`src/rtl/p4_router_pkg.sv`:
```
// ---------------------------------------------------------------------------
// p4_router_pkg
//   Shared definitions for the P4 router egress path: AXIS beat widths,
//   position of the RTL egress id inside the VNP4 user metadata word, the
//   RTL egress id encoding and the egress demux FSM state type.
// ---------------------------------------------------------------------------
package p4_router_pkg;

    // AXIS beat geometry of the VNP4 output and of every egress stream
    localparam int DATA_W = 64;
    localparam int KEEP_W = DATA_W / 8;

    // user_metadata_out layout: [15:8] RTL egress id, [7:0] P4 ingress id
    localparam int META_EGR_ID_MSB = 15;
    localparam int META_EGR_ID_LSB = 8;

    // RTL egress ids; anything at or above NUM_RTL_EGR is unmapped
    typedef enum logic [7:0] {
        EGR_CPU  = 8'd0,
        EGR_PHY0 = 8'd1,
        EGR_PHY1 = 8'd2,
        EGR_PHY2 = 8'd3,
        EGR_PHY3 = 8'd4,
        EGR_PHY4 = 8'd5,
        EGR_PHY5 = 8'd6,
        EGR_ECG0 = 8'd7,
        EGR_ECG1 = 8'd8,
        EGR_ECG2 = 8'd9,
        EGR_ECG3 = 8'd10,
        EGR_NONE = 8'hFF
    } rtl_egr_ids;

    localparam int NUM_RTL_EGR = 11;

    typedef enum logic [1:0] {
        IDLE  = 2'd0,
        ROUTE = 2'd1,
        DROP  = 2'd2
    } fsm_state_t;

endpackage

```
`src/rtl/p4_router_meta_fifo.sv`:
```
// ---------------------------------------------------------------------------
// p4_router_meta_fifo
//   Generic synchronous FIFO. A push to a full FIFO is discarded unless a pop
//   happens in the same cycle; the discarded push is flagged on 'overflow'
//   for that cycle only. Pop on empty is ignored.
// Ports
//   clk, areset           clock, asynchronous active-high reset
//   push, push_data       write request and word
//   pop                   read request (advances head)
//   head                  word at the head of the FIFO (valid when !empty)
//   full, empty           occupancy flags
//   overflow              single-cycle pulse: push lost because FIFO full
// ---------------------------------------------------------------------------
module p4_router_meta_fifo #(
    parameter int WIDTH = 16,
    parameter int DEPTH = 4
) (
    input  logic             clk,
    input  logic             areset,
    input  logic             push,
    input  logic [WIDTH-1:0] push_data,
    input  logic             pop,
    output logic [WIDTH-1:0] head,
    output logic             full,
    output logic             empty,
    output logic             overflow
);

    localparam int AW = $clog2(DEPTH);
    localparam logic [AW:0] DEPTH_CNT = (AW+1)'(DEPTH);

    logic [WIDTH-1:0] mem [DEPTH];
    logic [AW-1:0]    wr_ptr;
    logic [AW-1:0]    rd_ptr;
    logic [AW:0]      count;
    logic             do_push;
    logic             do_pop;

    assign empty    = (count == '0);
    assign full     = (count == DEPTH_CNT);
    assign do_pop   = pop && !empty;
    // A pop in the same cycle frees the slot, so a full FIFO still accepts
    assign do_push  = push && (!full || do_pop);
    assign overflow = push && full && !do_pop;
    assign head     = mem[rd_ptr];

    always_ff @(posedge clk or posedge areset) begin
        if (areset) begin
            wr_ptr <= '0;
            rd_ptr <= '0;
            count  <= '0;
        end else begin
            if (do_push) wr_ptr <= wr_ptr + AW'(1);
            if (do_pop)  rd_ptr <= rd_ptr + AW'(1);
            case ({do_push, do_pop})
                2'b10:   count <= count + (AW+1)'(1);
                2'b01:   count <= count - (AW+1)'(1);
                default: count <= count;
            endcase
        end
    end

    // Storage carries data only; its contents are meaningless until written
    always_ff @(posedge clk) begin
        if (do_push) mem[wr_ptr] <= push_data;
    end

endmodule

```
`src/rtl/p4_router_egress_demux.sv`:
```
// ---------------------------------------------------------------------------
// p4_router_egress_demux
//   Steers packets from the VNP4 AXIS output to one of NUM_EGRESS egress
//   streams using the RTL egress id carried in the per-packet metadata word.
//   Metadata words are buffered in a small FIFO; packets with an unmapped
//   egress id are consumed at full rate and counted.
// Ports
//   clk, areset             clock, asynchronous active-high reset
//   data_in_t*              VNP4 packet stream (tdata/tkeep/tlast/tvalid/tready)
//   meta_in, meta_in_valid  metadata word, one single-cycle pulse per packet
//   egress_t*               NUM_EGRESS egress streams (packed per port)
//   drop_count              saturating count of dropped packets
//   meta_overflow           sticky: a metadata word was lost to a full FIFO
//   stats_clear             synchronous clear of drop_count and meta_overflow
// ---------------------------------------------------------------------------
module p4_router_egress_demux
    import p4_router_pkg::*;
#(
    parameter int USER_METADATA_WIDTH = 16,
    parameter int NUM_EGRESS          = 11,
    parameter int META_FIFO_DEPTH     = 4
) (
    input  logic                                 clk,
    input  logic                                 areset,
    input  logic [DATA_W-1:0]                    data_in_tdata,
    input  logic [KEEP_W-1:0]                    data_in_tkeep,
    input  logic                                 data_in_tlast,
    input  logic                                 data_in_tvalid,
    output logic                                 data_in_tready,
    input  logic [USER_METADATA_WIDTH-1:0]       meta_in,
    input  logic                                 meta_in_valid,
    output logic [NUM_EGRESS-1:0][DATA_W-1:0]    egress_tdata,
    output logic [NUM_EGRESS-1:0][KEEP_W-1:0]    egress_tkeep,
    output logic [NUM_EGRESS-1:0]                egress_tlast,
    output logic [NUM_EGRESS-1:0]                egress_tvalid,
    input  logic [NUM_EGRESS-1:0]                egress_tready,
    output logic [31:0]                          drop_count,
    output logic                                 meta_overflow,
    input  logic                                 stats_clear
);

    localparam int SEL_W = (NUM_EGRESS > 1) ? $clog2(NUM_EGRESS) : 1;

    function automatic logic [31:0] sat_inc32(input logic [31:0] v);
        return (v == '1) ? v : v + 32'd1;
    endfunction

    fsm_state_t                     state;
    fsm_state_t                     state_nxt;
    logic [USER_METADATA_WIDTH-1:0] fifo_head;
    logic                           fifo_empty;
    logic                           fifo_full_unused;
    logic                           fifo_ovf;
    logic                           fifo_pop;
    logic [7:0]                     head_egr_id;
    logic                           id_mapped;
    logic                           sel_load;
    logic [SEL_W-1:0]               route_sel;
    logic                           drop_inc;
    logic                           out_ready;
    logic                           beat_acc;
    logic                           unused_meta_bits;

    logic [DATA_W-1:0]              out_data_p1;
    logic [KEEP_W-1:0]              out_keep_p1;
    logic                           out_last_p1;
    logic                           vld_p1;
    logic [SEL_W-1:0]               out_sel_p1;

    p4_router_meta_fifo #(
        .WIDTH (USER_METADATA_WIDTH),
        .DEPTH (META_FIFO_DEPTH)
    ) u_meta_fifo (
        .clk       (clk),
        .areset    (areset),
        .push      (meta_in_valid),
        .push_data (meta_in),
        .pop       (fifo_pop),
        .head      (fifo_head),
        .full      (fifo_full_unused),
        .empty     (fifo_empty),
        .overflow  (fifo_ovf)
    );

    // Only the egress id field steers; the ingress id rides along unused
    assign unused_meta_bits = ^fifo_head;
    assign head_egr_id      = fifo_head[META_EGR_ID_MSB:META_EGR_ID_LSB];
    assign id_mapped        = ({24'd0, head_egr_id} < 32'(NUM_EGRESS));

    // Output register can take a new beat when empty or being drained
    assign out_ready = !vld_p1 || |(egress_tready & egress_tvalid);
    assign beat_acc  = (state == ROUTE) && out_ready && data_in_tvalid;

    always_ff @(posedge clk or posedge areset) begin
        if (areset) begin
            state     <= IDLE;
            route_sel <= '0;
        end else begin
            state <= state_nxt;
            if (sel_load) route_sel <= head_egr_id[SEL_W-1:0];
        end
    end

    always_comb begin
        state_nxt      = state;
        data_in_tready = 1'b0;
        fifo_pop       = 1'b0;
        drop_inc       = 1'b0;
        sel_load       = 1'b0;
        unique case (state)
            IDLE: begin
                // Packets never start before their metadata is available
                if (!fifo_empty && data_in_tvalid) begin
                    sel_load  = 1'b1;
                    state_nxt = id_mapped ? ROUTE : DROP;
                end
            end
            ROUTE: begin
                data_in_tready = out_ready;
                if (beat_acc && data_in_tlast) begin
                    fifo_pop  = 1'b1;
                    state_nxt = IDLE;
                end
            end
            DROP: begin
                data_in_tready = 1'b1;
                if (data_in_tvalid && data_in_tlast) begin
                    fifo_pop  = 1'b1;
                    drop_inc  = 1'b1;
                    state_nxt = IDLE;
                end
            end
            default: state_nxt = IDLE;
        endcase
    end

    // ---- stage p0 -> p1: shared egress output register ----
    // out_sel_p1 only reloads with an accepted beat, which requires the
    // previous beat (including a tlast) to have been taken by its port.
    always_ff @(posedge clk or posedge areset) begin
        if (areset) begin
            vld_p1     <= 1'b0;
            out_sel_p1 <= '0;
        end else if (out_ready) begin
            vld_p1 <= beat_acc;
            if (beat_acc) out_sel_p1 <= route_sel;
        end
    end

    always_ff @(posedge clk) begin
        if (beat_acc) begin
            out_data_p1 <= data_in_tdata;
            out_keep_p1 <= data_in_tkeep;
            out_last_p1 <= data_in_tlast;
        end
    end

    always_comb begin
        for (int i = 0; i < NUM_EGRESS; i++) begin
            egress_tvalid[i] = vld_p1 && (out_sel_p1 == SEL_W'(i));
        end
    end

    assign egress_tdata = {NUM_EGRESS{out_data_p1}};
    assign egress_tkeep = {NUM_EGRESS{out_keep_p1}};
    assign egress_tlast = {NUM_EGRESS{out_last_p1}};

    always_ff @(posedge clk or posedge areset) begin
        if (areset) begin
            drop_count    <= '0;
            meta_overflow <= 1'b0;
        end else if (stats_clear) begin
            drop_count    <= '0;
            meta_overflow <= 1'b0;
        end else begin
            if (drop_inc) drop_count    <= sat_inc32(drop_count);
            if (fifo_ovf) meta_overflow <= 1'b1;
        end
    end

endmodule

```
`config.mk`:
```
export PLATFORM = asap7
export DESIGN_NAME = p4_router_egress_demux
export DESIGN_NICKNAME = d
export VERILOG_FILES = /design/src/rtl/p4_router_pkg.sv /design/src/rtl/p4_router_meta_fifo.sv /design/src/rtl/p4_router_egress_demux.sv
export SDC_FILE = /design/constraint.sdc
export NUM_CORES = 1
export LEC_CHECK = 0
export BUFFER_PORTS_ARGS = -buffer_cell BUFx2_ASAP7_75t_R
export CORE_AREA = 3 3 29.4 29.6
export CORNER = TC
export DETAILED_ROUTE_END_ITERATION = 8
export DIE_AREA = 0 0 32.4 32.6
export HOLD_SLACK_MARGIN = 12.0
export PLACE_DENSITY = 0.52
export SLEW_MARGIN = 20
export SYNTH_ARGS = -nofsm -noshare
export SYNTH_HDL_FRONTEND = slang
export SYNTH_SLANG_ARGS = --single-unit
```
`constraint.sdc`:
```
# times in ps, capacitances in fF
create_clock -name clk -period 786 [get_ports clk]
set_clock_uncertainty 15 [all_clocks]
set_input_delay 196.5 -clock clk [delete_from_list [all_inputs] [get_ports clk]]
set_output_delay 196.5 -clock clk [all_outputs]
set_load 0.5 [all_outputs]
```
`asap7_excerpts/config.mk`:
```
# From asap7/config.mk (excerpt)
# A value set with ?= is a default, which the design's own settings replace.
export DONT_USE_CELLS          = *x1p*_ASAP7* *xp*_ASAP7*
export DONT_USE_CELLS          += SDF* ICG*
export MIN_ROUTING_LAYER       ?= M2
export MIN_CLK_ROUTING_LAYER   ?= M4
export MAX_ROUTING_LAYER       ?= M7
```
`asap7_excerpts/tech.lef`:
```
# From asap7/lef/asap7_tech_1x_201209.lef (excerpt)
LAYER M1
  TYPE ROUTING ;
  DIRECTION VERTICAL ;
  PITCH 0.036 ;
  WIDTH 0.018 ;
END M1
LAYER M2
  TYPE ROUTING ;
  DIRECTION HORIZONTAL ;
  WIDTH 0.018 ;
  PITCH 0.045 0.036 ;
END M2
LAYER M3
  TYPE ROUTING ;
  DIRECTION VERTICAL ;
  PITCH 0.036 ;
  WIDTH 0.018 ;
END M3
LAYER M4
  TYPE ROUTING ;
  DIRECTION HORIZONTAL ;
  PITCH 0.048 ;
  WIDTH 0.024 ;
END M4
LAYER M5
  TYPE ROUTING ;
  DIRECTION VERTICAL ;
  PITCH 0.048 ;
  WIDTH 0.024 ;
END M5
LAYER M6
  TYPE ROUTING ;
  DIRECTION HORIZONTAL ;
  PITCH 0.064 ;
  WIDTH 0.032 ;
END M6
LAYER M7
  TYPE ROUTING ;
  DIRECTION VERTICAL ;
  PITCH 0.064 ;
  WIDTH 0.032 ;
  TYPE ROUTING ;
  DIRECTION VERTICAL ;
END M7
# From asap7/lef/asap7sc7p5t_28_R_1x_220121a.lef (excerpt)
SITE asap7sc7p5t
  CLASS CORE ;
  SIZE 0.054 BY 0.270 ;
END asap7sc7p5t
```
`asap7_excerpts/setRC.tcl`:
```
# From asap7/setRC.tcl (excerpt)
# kohm/um and fF/um, for estimates until the routed wires are extracted.
set_layer_rc -layer M2 -resistance 4.62311E-02 -capacitance 1.84542E-01
set_layer_rc -layer M3 -resistance 3.63251E-02 -capacitance 1.53955E-01
set_layer_rc -layer M4 -resistance 2.03083E-02 -capacitance 1.89434E-01
set_layer_rc -layer M5 -resistance 1.93005E-02 -capacitance 1.71593E-01
set_layer_rc -layer M6 -resistance 1.18619E-02 -capacitance 1.76146E-01
set_layer_rc -layer M7 -resistance 1.25311E-02 -capacitance 1.47030E-01
set_wire_rc -signal -resistance 3.23151E-02 -capacitance 1.73323E-01
set_wire_rc -clock -resistance 5.13971E-02 -capacitance 1.44549E-01
```
`asap7_excerpts/cells.lib`:
```
/* Excerpt of the cell library that the flow read, with its values unchanged. It holds, for a
   selection of cell families, the type with the most instances after synthesis of the first run. It
   also covers part of the worst setup path after layout of the first run. Delay tables are given
   for some arcs of that path. Units and nominal conditions, the same in each file, are given once.
   Other cells, attributes and tables are omitted. */
/* asap7/lib/NLDM/asap7sc7p5t_AO_RVT_TT_nldm_211120.lib.gz */
library (asap7sc7p5t_AO_RVT_TT_nldm_211120) {
  delay_model : table_lookup;
  capacitive_load_unit (1,ff);
  leakage_power_unit : "1pW";
  time_unit : "1ps";
  voltage_unit : "1V";
  nom_temperature : 25;
  nom_voltage : 0.7;
  operating_conditions (PVT_0P7V_25C) {
    process : 1;
    temperature : 25;
    voltage : 0.7;
  }
  lu_table_template (delay_template_7x7_x1) {
    variable_1 : input_net_transition;
    variable_2 : total_output_net_capacitance;
  }
  cell (AO21x1_ASAP7_75t_R) {
    area : 0.08748;
    leakage_power () {
      value : 121.333;
    }
    pin (Y) {
      direction : output;
      function : "(A1 * A2) + (B)";
      timing () {
        related_pin : "A2";
        timing_sense : positive_unate;
        timing_type : combinational;
        cell_fall (delay_template_7x7_x1) {
          index_1 ("5, 10, 20, 40, 80, 160, 320");
          index_2 ("0.72, 1.44, 2.88, 5.76, 11.52, 23.04, 46.08");
          values ( \
            "18.8993, 21.9158, 27.1458, 36.7926, 55.5609, 92.9036, 167.492", \
            "20.3209, 23.341, 28.467, 38.1198, 56.8965, 94.2451, 168.837", \
            "23.3386, 26.3504, 31.5679, 41.2373, 60.0472, 97.4092, 171.982", \
            "28.2761, 31.4172, 36.8163, 46.514, 65.2414, 102.576, 177.176", \
            "35.1346, 38.3814, 43.853, 53.7463, 72.7057, 110.02, 184.604", \
            "44.605, 48.0888, 53.7249, 63.6852, 82.6602, 120.276, 195.039", \
            "57.8188, 61.7924, 67.9445, 78.1838, 97.1148, 134.594, 209.28" \
          );
        }
      }
    }
    pin (A1) {
      direction : input;
      capacitance : 0.556025;
    }
    pin (A2) {
      direction : input;
      capacitance : 0.57002;
    }
    pin (B) {
      direction : input;
      capacitance : 0.570737;
    }
  }
}
/* asap7/lib/NLDM/asap7sc7p5t_INVBUF_RVT_TT_nldm_220122.lib.gz */
library (asap7sc7p5t_INVBUF_RVT_TT_nldm_211120) {
  lu_table_template (delay_template_7x7_x1) {
    variable_1 : input_net_transition;
    variable_2 : total_output_net_capacitance;
  }
  cell (BUFx2_ASAP7_75t_R) {
    area : 0.0729;
    leakage_power () {
      value : 136.426;
    }
    pin (Y) {
      direction : output;
      function : "A";
      timing () {
        related_pin : "A";
        timing_sense : positive_unate;
        timing_type : combinational;
        cell_fall (delay_template_7x7_x1) {
          index_1 ("5, 10, 20, 40, 80, 160, 320");
          index_2 ("1.44, 2.88, 5.76, 11.52, 23.04, 46.08, 92.16");
          values ( \
            "18.469, 21.5177, 26.7805, 36.4587, 55.2937, 92.8053, 167.651", \
            "20.1543, 23.2247, 28.4881, 38.1668, 57.0363, 94.5265, 169.396", \
            "23.8343, 26.8191, 32.0155, 41.7962, 60.6564, 98.2173, 173.081", \
            "30.2713, 33.4216, 38.7057, 48.4234, 67.1997, 104.667, 179.54", \
            "39.1506, 42.5447, 48.1008, 57.9234, 76.8625, 114.324, 189.127", \
            "51.4428, 55.2048, 61.1634, 71.2342, 90.1515, 127.804, 202.553", \
            "67.8243, 72.1925, 78.8022, 89.4095, 108.375, 145.638, 220.33" \
          );
        }
      }
    }
    pin (A) {
      direction : input;
      capacitance : 0.534279;
    }
  }
  cell (INVx1_ASAP7_75t_R) {
    area : 0.04374;
    leakage_power () {
      value : 51.1588;
    }
    pin (Y) {
      direction : output;
      function : "!A";
    }
    pin (A) {
      direction : input;
      capacitance : 0.619928;
    }
  }
}
/* asap7/lib/NLDM/asap7sc7p5t_SEQ_RVT_TT_nldm_220123.lib */
library (asap7sc7p5t_SEQ_RVT_TT_nldm_220123) {
  cell (DFFHQNx1_ASAP7_75t_R) {
    area : 0.2916;
    leakage_power () {
      value : 229.737;
    }
    pin (QN) {
      direction : output;
      function : "IQN";
    }
    pin (CLK) {
      direction : input;
      capacitance : 0.474736;
    }
    pin (D) {
      direction : input;
      capacitance : 0.558822;
    }
    ff (IQN,IQNN) {
      clocked_on : "CLK";
      next_state : "!D";
    }
  }
}
/* asap7/lib/NLDM/asap7sc7p5t_SIMPLE_RVT_TT_nldm_211120.lib.gz */
library (asap7sc7p5t_SIMPLE_RVT_TT_nldm_211120) {
  cell (AND2x2_ASAP7_75t_R) {
    area : 0.08748;
    leakage_power () {
      value : 149.786;
    }
    pin (Y) {
      direction : output;
      function : "(A * B)";
    }
    pin (A) {
      direction : input;
      capacitance : 0.483326;
    }
    pin (B) {
      direction : input;
      capacitance : 0.526322;
    }
  }
}
```
# [Use of the excerpt's cells after synthesis of the first run]
[synth_cell_usage] lib_cell="BUFx2" count=758 total_area_um2=55.258
[synth_cell_usage] lib_cell="INVx1" count=130 total_area_um2=5.686
[synth_cell_usage] lib_cell="DFFHQNx1" count=105 total_area_um2=30.618
[synth_cell_usage] lib_cell="AND2x2" count=91 total_area_um2=7.961
[synth_cell_usage] lib_cell="AO21x1" count=88 total_area_um2=7.698
[synth_cell_usage] lib_cell="other types (28)" count=327 total_area_um2=49.062
[synth_cell_usage] lib_cell="all cells" count=1499 total_area_um2=156.283

# [Cell delays on the worst setup path of the routed design of the first run]
# Extracted parasitics: loads include the wires, and delays are computed at the effective capacitance, not at the whole load.
[layout_path_start] path_type="reg2out" launch_clock_arrival_ps=80.9
[layout_path_arcs] lib_cell="DFFASRHQNx1" pins="CLK->QN" edge_in_out="rise->rise" input_wire_delay_ps=0.0 input_slew_ps=14.2 load_fF=9.41 cell_delay_ps=96.5
[layout_path_arcs] lib_cell="INVx1" pins="A->Y" edge_in_out="rise->fall" input_wire_delay_ps=0.6 input_slew_ps=98.7 load_fF=6.88 cell_delay_ps=54.7
[layout_path_arcs] lib_cell="AND5x1" pins="D->Y" edge_in_out="fall->fall" input_wire_delay_ps=0.9 input_slew_ps=69.1 load_fF=2.24 cell_delay_ps=47.1
[layout_path_arcs] lib_cell="AO221x1" pins="A2->Y" edge_in_out="fall->fall" input_wire_delay_ps=0.6 input_slew_ps=20.7 load_fF=0.78 cell_delay_ps=33.4
[layout_path_arcs] lib_cell="OR4x1" pins="D->Y" edge_in_out="fall->fall" input_wire_delay_ps=0.1 input_slew_ps=12.5 load_fF=6.73 cell_delay_ps=62.1
[layout_path_arcs] lib_cell="AO21x1" pins="A2->Y" edge_in_out="fall->fall" input_wire_delay_ps=1.7 input_slew_ps=57.4 load_fF=1.18 cell_delay_ps=33.2
[layout_path_arcs] lib_cell="BUFx2" pins="A->Y" edge_in_out="fall->fall" input_wire_delay_ps=0.2 input_slew_ps=14.1 load_fF=1.16 cell_delay_ps=21.0
[layout_capture] arrival_time_ps=433.1 required_time_ps=574.5 path_slack_ps=141.4

==> flow_summary.yaml, run 1 <==
power:
  p_switching_uw: 693
  power_frac_comb_pct: 58.7
  power_density_nw_per_um2: 9390
  leakagePower_uw: 0.171
  swShare_pct: 39.4
  p_int_uw: 1070
  ir_drop_v: 0.00355
  seqPwrFrac_pct: 24.2
  clkPwrFrac_pct: 17.1
synthesis:
  synth-xor-area-share_pct: 1.75
  yosys.area_share.simple_pct: 14.5
  yosysMostFrequentCell: "BUFx2"
  async_reset_ff_share_pct: 32.7
  synth-compound-area-share_pct: 11.8
  synth_seq_cells: 156
  yosys.cell_types.count: 33
  synth_top_area_share_pct: 35.4
  yosysTopAreaCell: "BUFx2"
  synth_cells: 1499
  synth_comb_area_leader: "buffers and inverters"
  syn_area_sq_um: 156
  synth_fa_ha_area_share_pct: 0
  yosys-top-cells-count: "758 x BUFx2, 130 x INVx1, 105 x DFFHQNx1, 91 x AND2x2, 88 x AO21x1"
  synth_area_leaders: "BUFx2 35%, DFFHQNx1 20%, DFFASRHQNx1 12%"
  yosysWarningCount: 1
  avgSynthCellArea_sq_um: 0.104
  yosysSeqAreaShare_pct: 32.0
  synthFlopType: "DFFHQNx1"
detailed_routing:
  wl_per_cell_um: 3.93
  drt_iter0_markers: 262
  num_vias: 12647
  drc: 0
  viasPerCell: 6.32
  drt-pass1-iter-count: 4
  wl_um: 7860
  ant_nets: 0
timing:
  slew_violations: 0
  fmax_ghz: 1.55
  setup_violations: 0
  hold_ws_ps: 37.0
  period_share_pct: 82.0
  grt_setup_unrepaired: "no"
  worst_pin_slew_ps: 233
  final.setup.tns_ps: 0
  fin_crit_ps: 645
  timing.slew.headroom_pct: 27.3
  hold_violations: 0
placed_design:
  portBuffers: 944
  gp_congestion: 0.583
  hpwlAfterDp_um: 6840
critical_path:
  path_class: "reg -> out"
  path_delay_family: "simple AND/OR/NAND/NOR gates"
  worstPathCellList: "INVx1 -> AND5x1 -> AO221x1 -> OR4x1 -> AO21x1 -> BUFx2"
  slowest_stage: "DFFASRHQNx1"
  rrSetupSlack_ps: 223
  end_kind: "output port"
  cp.arrival_ps: 433
  crit_required_ps: 575
  cp.depth: 6
  path_buf_inv: 2
  max_stage_delay_ps: 96
  r2r_cells: 8
  start_kind: "flop"
  path_max_fanout: 12
grt:
  grt_pass1_wl_um: 10000
  grt_max_degree: 82
  overflow: 0
  grt_pass1_vias: 11004
  grt.total_usage_pct: 8.34
die:
  top_level_ports: 953
  rows: 97
  core_area_sq_um: 690
  die_h_um: 32.6
  die-area_sq_um: 1060
  initial_core_util_pct: 22.6
  die_w_um: 32.4
clock_network:
  cts-resized-gates: 0
  numClockSinks: 156
  tritoncts: "done"
  clock_path_buffers: 2
  cts_setup_buffers: 0
  insertion_delay_ps: 84
  root_buffer: "BUFx8"
  clk_pin_slew_worst_paths_ps: 14
  htreeDepth: 4
  numCtsBuffers: 17
  cts.hold.buffers_added: 0
finish:
  nets: 1850
  n_antenna_cell: 0
  area_growth_pct: 19.8
  drive_above_1_share_pct: 63.8
worst_hold_path:
  hold_depth: 1
  min_path_type: "reg -> reg"
job:
  maxCapViolations: 0
outcome:
  status: "completed"
[cells by family after synthesis]
| kind of cell | Yosys count |
|---|---|
| AOI/OAI and AO/OA | 170 |
| xor gates and xnor gates | 17 |
| buffers and inverters | 905 |
| DFF | 156 |
| other | 1 |
| and+or+nand+nor | 250 |
[metal layers]
layer	wire length, um	vias up	track usage, %
M6	5	4	0.0404
M3	3050	1363	14.3
M4	1720	508	9.17
M1	-	4391	-
M5	820	6	5.07
M2	2270	6375	13.3
M7	0	-	0
[layout make-up]
| type | instances | area (sq um) |
|---|---|---|
| multi-input combinational | 437 | 43.9 |
| inverter | 132 | 5.83 |
| fill | 3039 | 503 |
| clock inverter | 11 | 2.03 |
| clock buffer | 21 | 6.36 |
| tap | 243 | 7.09 |
| tie | 51 | 2.23 |
| timing repair buffer | 950 | 69.8 |
| sequential | 156 | 50.0 |
[sequential cells by signal, summed over array words and instances (netlist names), 3 cells and up]
| name | flops |
|---|---|
| drop_count | 32 |
| u_meta_fifo.count | 3 |
| out_keep_p1 | 8 |
| out_data_p1 | 64 |
| out_sel_p1 | 4 |
| u_meta_fifo.mem | 32 |
| route_sel | 4 |
[through the flow]
step / setup slack [ps] / utilization, % / total power (uW) / std cells / cell area, sq um
detailed placement: 172 / 25.8 / 1490 / 1967 / 178
global route: 121 / 27.1 / 1850 / 2001 / 187
CTS: 128 / 27.0 / 1800 / 1999 / 187
global placement: 172 / 25.8 / 1490 / 1967 / 178
floorplan: 235 / - / 1200 / 1549 / 158
finish: 141 / 27.1 / 1760 / 2001 / 187
[path summary, 6_finish.rpt]
kind	endpoint	from
max in group asynchronous	u_meta_fifo.wr_ptr[0]	areset
hold / removal	u_meta_fifo.mem[0][12]	u_meta_fifo.mem[0][12]
setup / recovery	data_in_tready	out_sel_p1[1]
min in group asynchronous	drop_count[15]	areset
hold reg to reg	u_meta_fifo.mem[0][12]	u_meta_fifo.mem[0][12]
setup reg to reg	u_meta_fifo.mem[3][14]	out_sel_p1[1]
[layout by cell type, fill, tap and decap left out, drive strengths merged, types with 11 or more instances in the layout]
master	count
BUF	971
INV	139
DFFHQN	105
AND2	92
AO21	88
NAND2	58
DFFASRHQN	51
TIEHI	51
OAI22	31
AND3	23
OR3	22
NOR2	18
XNOR2	17
OR4	16
OAI21	14
AND5	12
OA211	11
[power by group through the flow]
| stage | combinational [uW] | sequential (uW) | clock (uW) |
|---|---|---|---|
| 3_3_place_gp | 1060 | 432 | 0 |
| 3_5_place_dp | 1060 | 433 | 0 |
| 6_report | 1030 | 426 | 301 |
| 2_1_floorplan | 784 | 412 | 0 |
| 5_1_grt | 1110 | 431 | 316 |
| 4_1_cts | 1070 | 426 | 308 |
Note: power is estimated with default switching activity, not from simulation.
==> inputs of run 2 (changes only) <==
CORE_AREA = 3 3 29.5 29.7   (was 3 3 29.4 29.6)
DIE_AREA = 0 0 32.5 32.7   (was 0 0 32.4 32.6)
PLACE_DENSITY = 0.51   (was 0.52)
clock period = 610 ps   (was 786 ps; I/O delays follow)
==> run 2 against run 1 <==
Design area down 0.26%. Clock power is 21% higher. Count of clock-buffer cells in the layout is 4 lower. Worst hold slack worse by 0.22 ps. Critical endpoint unchanged.
==> flow_summary.yaml, run 2 (same netlist as run 1, synthesis figures left out) <==
detailed_routing:
  ant_nets: 0
  drt_iter0_markers: 203
  viasPerCell: 6.36
  wl_um: 7820
  wl_per_cell_um: 3.90
  num_vias: 12747
  drc: 0
  drt-pass1-iter-count: 4
finish:
  largest_register_ffs: 64
  layout_commonest_cell: "BUFx2"
  regMostFlops: "out_data_p1"
  nets: 1851
  drive_above_1_share_pct: 63.8
  final_core_util_pct: 26.7
  seq_area_sq_um: 50.0
  area_growth_pct: 19.4
  n_antenna_cell: 0
  top_regs: "out_data_p1 (64), drop_count (32), u_meta_fifo.mem (32)"
  multi_input_area_sq_um: 43.9
  layout_common_cells: "944 x BUFx2, 130 x INVx1, 105 x DFFHQNx1"
  nFillCells: 3143
grt:
  grt_pass1_vias: 11394
  grt_max_degree: 82
  grt_pass1_wl_um: 10200
  overflow: 0
  grt.total_usage_pct: 8.38
die:
  top_level_ports: 953
  core_area_sq_um: 700
  die_h_um: 32.7
  rows: 98
  initial_core_util_pct: 22.3
  die-area_sq_um: 1060
  die_w_um: 32.5
clock_network:
  clk_pin_slew_worst_paths_ps: 16
  tritoncts: "done"
  root_buffer: "BUFx8"
  numClockSinks: 156
  clock_path_buffers: 2
  insertion_delay_ps: 96
  cts-resized-gates: 0
  cts_setup_buffers: 0
  htreeDepth: 4
  cts.hold.buffers_added: 0
  numCtsBuffers: 17
timing:
  timing.slew.headroom_pct: 28.4
  fmax_ghz: 1.72
  worst_pin_slew_ps: 229
  slew_violations: 0
  fin_crit_ps: 582
  setup_violations: 0
  hold_violations: 0
  grt_setup_unrepaired: "no"
  period_share_pct: 95.4
  final.setup.tns_ps: 0
power:
  power_density_nw_per_um2: 12000
  ir_drop_v: 0.00517
  leakagePower_uw: 0.170
outcome:
  status: "completed"
critical_path:
  cp.arrival_ps: 415
  crit_required_ps: 443
  path_class: "reg -> out"
  path_max_fanout: 12
  start_kind: "flop"
  max_stage_delay_ps: 96
  worstPathCellList: "INVx1 -> AND5x1 -> AO221x1 -> OR4x1 -> AO21x1 -> BUFx2"
  end_kind: "output port"
  slowest_stage: "DFFASRHQNx1"
placed_design:
  portBuffers: 944
  hpwlAfterDp_um: 6780
  gp_congestion: 0.594
job:
  maxCapViolations: 0
worst_hold_path:
  min_path_type: "reg -> reg"
[run 2: layer usage]
metal	wire length (um)	GRT usage [%]	vias up
M1	-	-	4394
M2	2280	13.4	6511
M3	3080	14.4	1342
M4	1670	9.48	500
M5	796	4.74	0
M6	0	0	0
M7	0	0	-
[run 2: report_power, final]
group          internal [uW]  switching, uW
Clock                    204            159
Sequential               472           73.2
Combinational            667            668
Total                   1340            900
[run 2: cell type report]
class                      instances  area share [%]
multi-input combinational        437            23.5
timing repair buffer             951            37.3
tie                               51            1.20
tap                              246            3.84
clock buffer                      17            2.84
clock inverter                    15            1.41
inverter                         132            3.12
sequential                       156            26.8
[run 2: final timing paths]
path	start	end	slack, ps	cells after the start
setup reg to reg	out_sel_p1[2]	out_data_p1[18]	114	8
max in group asynchronous	areset	vld_p1	418	2
setup / recovery	out_sel_p1[2]	data_in_tready	28	6
min in group asynchronous	areset	drop_count[14]	102	2
hold / removal	u_meta_fifo.mem[0][12]	u_meta_fifo.mem[0][12]	37	1
hold reg to reg	u_meta_fifo.mem[0][12]	u_meta_fifo.mem[0][12]	37	1
[run 2: metrics by stage]
| stage | std cells | instance area (sq um) | power, uW | setup WS, ps | hold slack, ps |
|---|---|---|---|---|---|
| 2_1_floorplan | 1549 | 158 | 1540 | 147 | 34.5 |
| 4_1_cts | 2005 | 187 | 2290 | 17.6 | 36.6 |
| 5_1_grt | 2005 | 187 | 2360 | 8.03 | 37.8 |
| 3_5_place_dp | 1973 | 179 | 1930 | 92.2 | 36.5 |
| 6_report | 2005 | 187 | 2240 | 27.8 | 36.8 |
| 3_3_place_gp | 1973 | 179 | 1920 | 91.0 | 36.0 |
[run 2: worst max-delay path, delay by kind of cell (launching register included)]
| kind | cells | cell delay, ps |
|---|---|---|
| simple gates | 2 | 100 |
| flops | 1 | 96 |
| compound gates | 2 | 70 |
| buf+inv | 2 | 52 |
==> inputs of run 3 (changes only) <==
REMOVE_ABC_BUFFERS = 1   (was not set)
==> run 3 against run 2 <==
Sequential power about the same. First-iteration DRC count down 6.4%. Final cell count grew 0.15%. Die area did not move. Wire length is 13% higher. Critical path depth is the same. Via count increased by 2.1%. Setup slack better by 0.35 ps. Critical endpoint unchanged. Power increased by 3.5%.
==> flow_summary.yaml, run 3 (same netlist as run 1, synthesis figures left out) <==
outcome:
  status: "completed"
finish:
  n_antenna_cell: 0
  drive_above_1_share_pct: 63.9
  fin_cells: 2008
  area_growth_pct: 20.2
  regMostFlops: "out_data_p1"
  final_core_util_pct: 26.8
  largest_register_ffs: 64
  nets: 1854
  top_regs: "out_data_p1 (64), drop_count (32), u_meta_fifo.mem (32)"
  layout_common_cells: "944 x BUFx2, 129 x INVx1, 105 x DFFHQNx1"
  nFillCells: 3194
  layout_commonest_cell: "BUFx2"
  seq_area_sq_um: 50.0
  multi_input_area_sq_um: 43.9
critical_path:
  path_class: "reg -> out"
  max_stage_delay_ps: 94
  rrSetupSlack_ps: 111
  crit_required_ps: 443
  slowest_stage: "DFFASRHQNx1"
  start_kind: "flop"
  path_delay_family: "simple AND/OR/NAND/NOR gates"
  path_buf_inv: 2
  end_kind: "output port"
  cp.arrival_ps: 414
  worstPathCellList: "INVx1 -> AND5x1 -> AO221x1 -> OR4x1 -> AO21x1 -> BUFx2"
  path_max_fanout: 12
clock_network:
  numCtsBuffers: 17
  cts.hold.buffers_added: 0
  cts_setup_buffers: 0
  clock_path_buffers: 2
  numClockSinks: 156
  clk_pin_slew_worst_paths_ps: 15
  tritoncts: "done"
  cts-resized-gates: 0
  insertion_delay_ps: 88
  htreeDepth: 4
  root_buffer: "BUFx8"
detailed_routing:
  wl_per_cell_um: 4.41
  viasPerCell: 6.48
  wl_m2_um: 2340
  drc: 0
  ant_nets: 0
  drt-pass1-iter-count: 4
  num_vias: 13015
  drt_iter0_markers: 190
  wl_um: 8860
  m4WireLength_um: 1790
  wl_m3_um: 3810
timing:
  setup_ws_ps: 28.1
  fin_crit_ps: 582
  slew_violations: 0
  fmax_ghz: 1.72
  period_share_pct: 95.4
  worst_pin_slew_ps: 192
  grt_setup_unrepaired: "no"
  hold_violations: 0
  timing.slew.headroom_pct: 39.9
  setup_violations: 0
die:
  top_level_ports: 953
  core_area_sq_um: 700
  die_w_um: 32.5
  die-area_sq_um: 1060
  initial_core_util_pct: 22.3
  die_h_um: 32.7
  rows: 98
worst_hold_path:
  min_path_type: "reg -> reg"
grt:
  grt_pass1_vias: 11674
  overflow: 0
  grt.total_usage_pct: 9.48
  grt_pass1_wl_um: 11200
  grt_max_degree: 62
placed_design:
  hpwlAfterDp_um: 7740
  portBuffers: 944
  dpl_worst_slack_ps: 97.7
  gp_congestion: 0.621
  placedCellCount: 1974
power:
  power_density_nw_per_um2: 12400
  finalPower_uw: 2320
  ir_drop_v: 0.00534
  leakagePower_uw: 0.171
job:
  maxCapViolations: 0
[run 3: cell types whose count changed in the layout (fill, tap and decap cells not counted), sizes merged]
| cell | previous run | this run |
|---|---|---|
| BUF | 968 | 971 |
| CKINVDC | 5 | 7 |
| INV | 142 | 140 |
[run 3: area by class of cell]
cell class / instances / share of cell area (%)
Clock buffer: 17 / 2.83
Timing Repair Buffer: 954 / 37.4
Multi-Input combinational cell: 437 / 23.4
Inverter: 132 / 3.10
Tap cell: 246 / 3.82
Sequential cell: 156 / 26.6
Clock inverter: 15 / 1.75
Tie cell: 51 / 1.19
[run 3: routing by layer]
| metal | vias to the layer above | global-route usage [%] | part of all wire (%) |
|---|---|---|---|
| M1 | 4399 | - | - |
| M2 | 6692 | 13.8 | 26 |
| M3 | 1386 | 18.0 | 43 |
| M4 | 534 | 10.1 | 20 |
| M5 | 4 | 5.31 | 10 |
| M6 | 0 | 0.0562 | 0.056 |
| M7 | - | 0 | 0 |
[run 3: metrics by stage]
step	instance area (sq um)	hold WS, ps	TNS (ps)
floorplan	102	34.5	-8990
global placement	179	36.3	0
detailed placement	179	36.8	0
CTS	187	36.7	0
global route	188	37.8	0
finish	188	36.6	0
[run 3: final timing paths]
check / start / end / cells after the start
worst max register to register: out_sel_p1[1] / u_meta_fifo.mem[0][9] / 8
min in group asynchronous: areset / drop_count[2] / 2
max in group asynchronous: areset / u_meta_fifo.rd_ptr[0] / 4
worst min register to register: u_meta_fifo.mem[0][14] / u_meta_fifo.mem[0][14] / 1
worst max-delay path: out_sel_p1[1] / data_in_tready / 6
worst min-delay path: u_meta_fifo.mem[0][14] / u_meta_fifo.mem[0][14] / 1
[run 3: power by group]
group          switching [uW]  internal (uW)
Combinational             727            675
Sequential               74.1            472
Clock                     168            207
Total                     969           1350
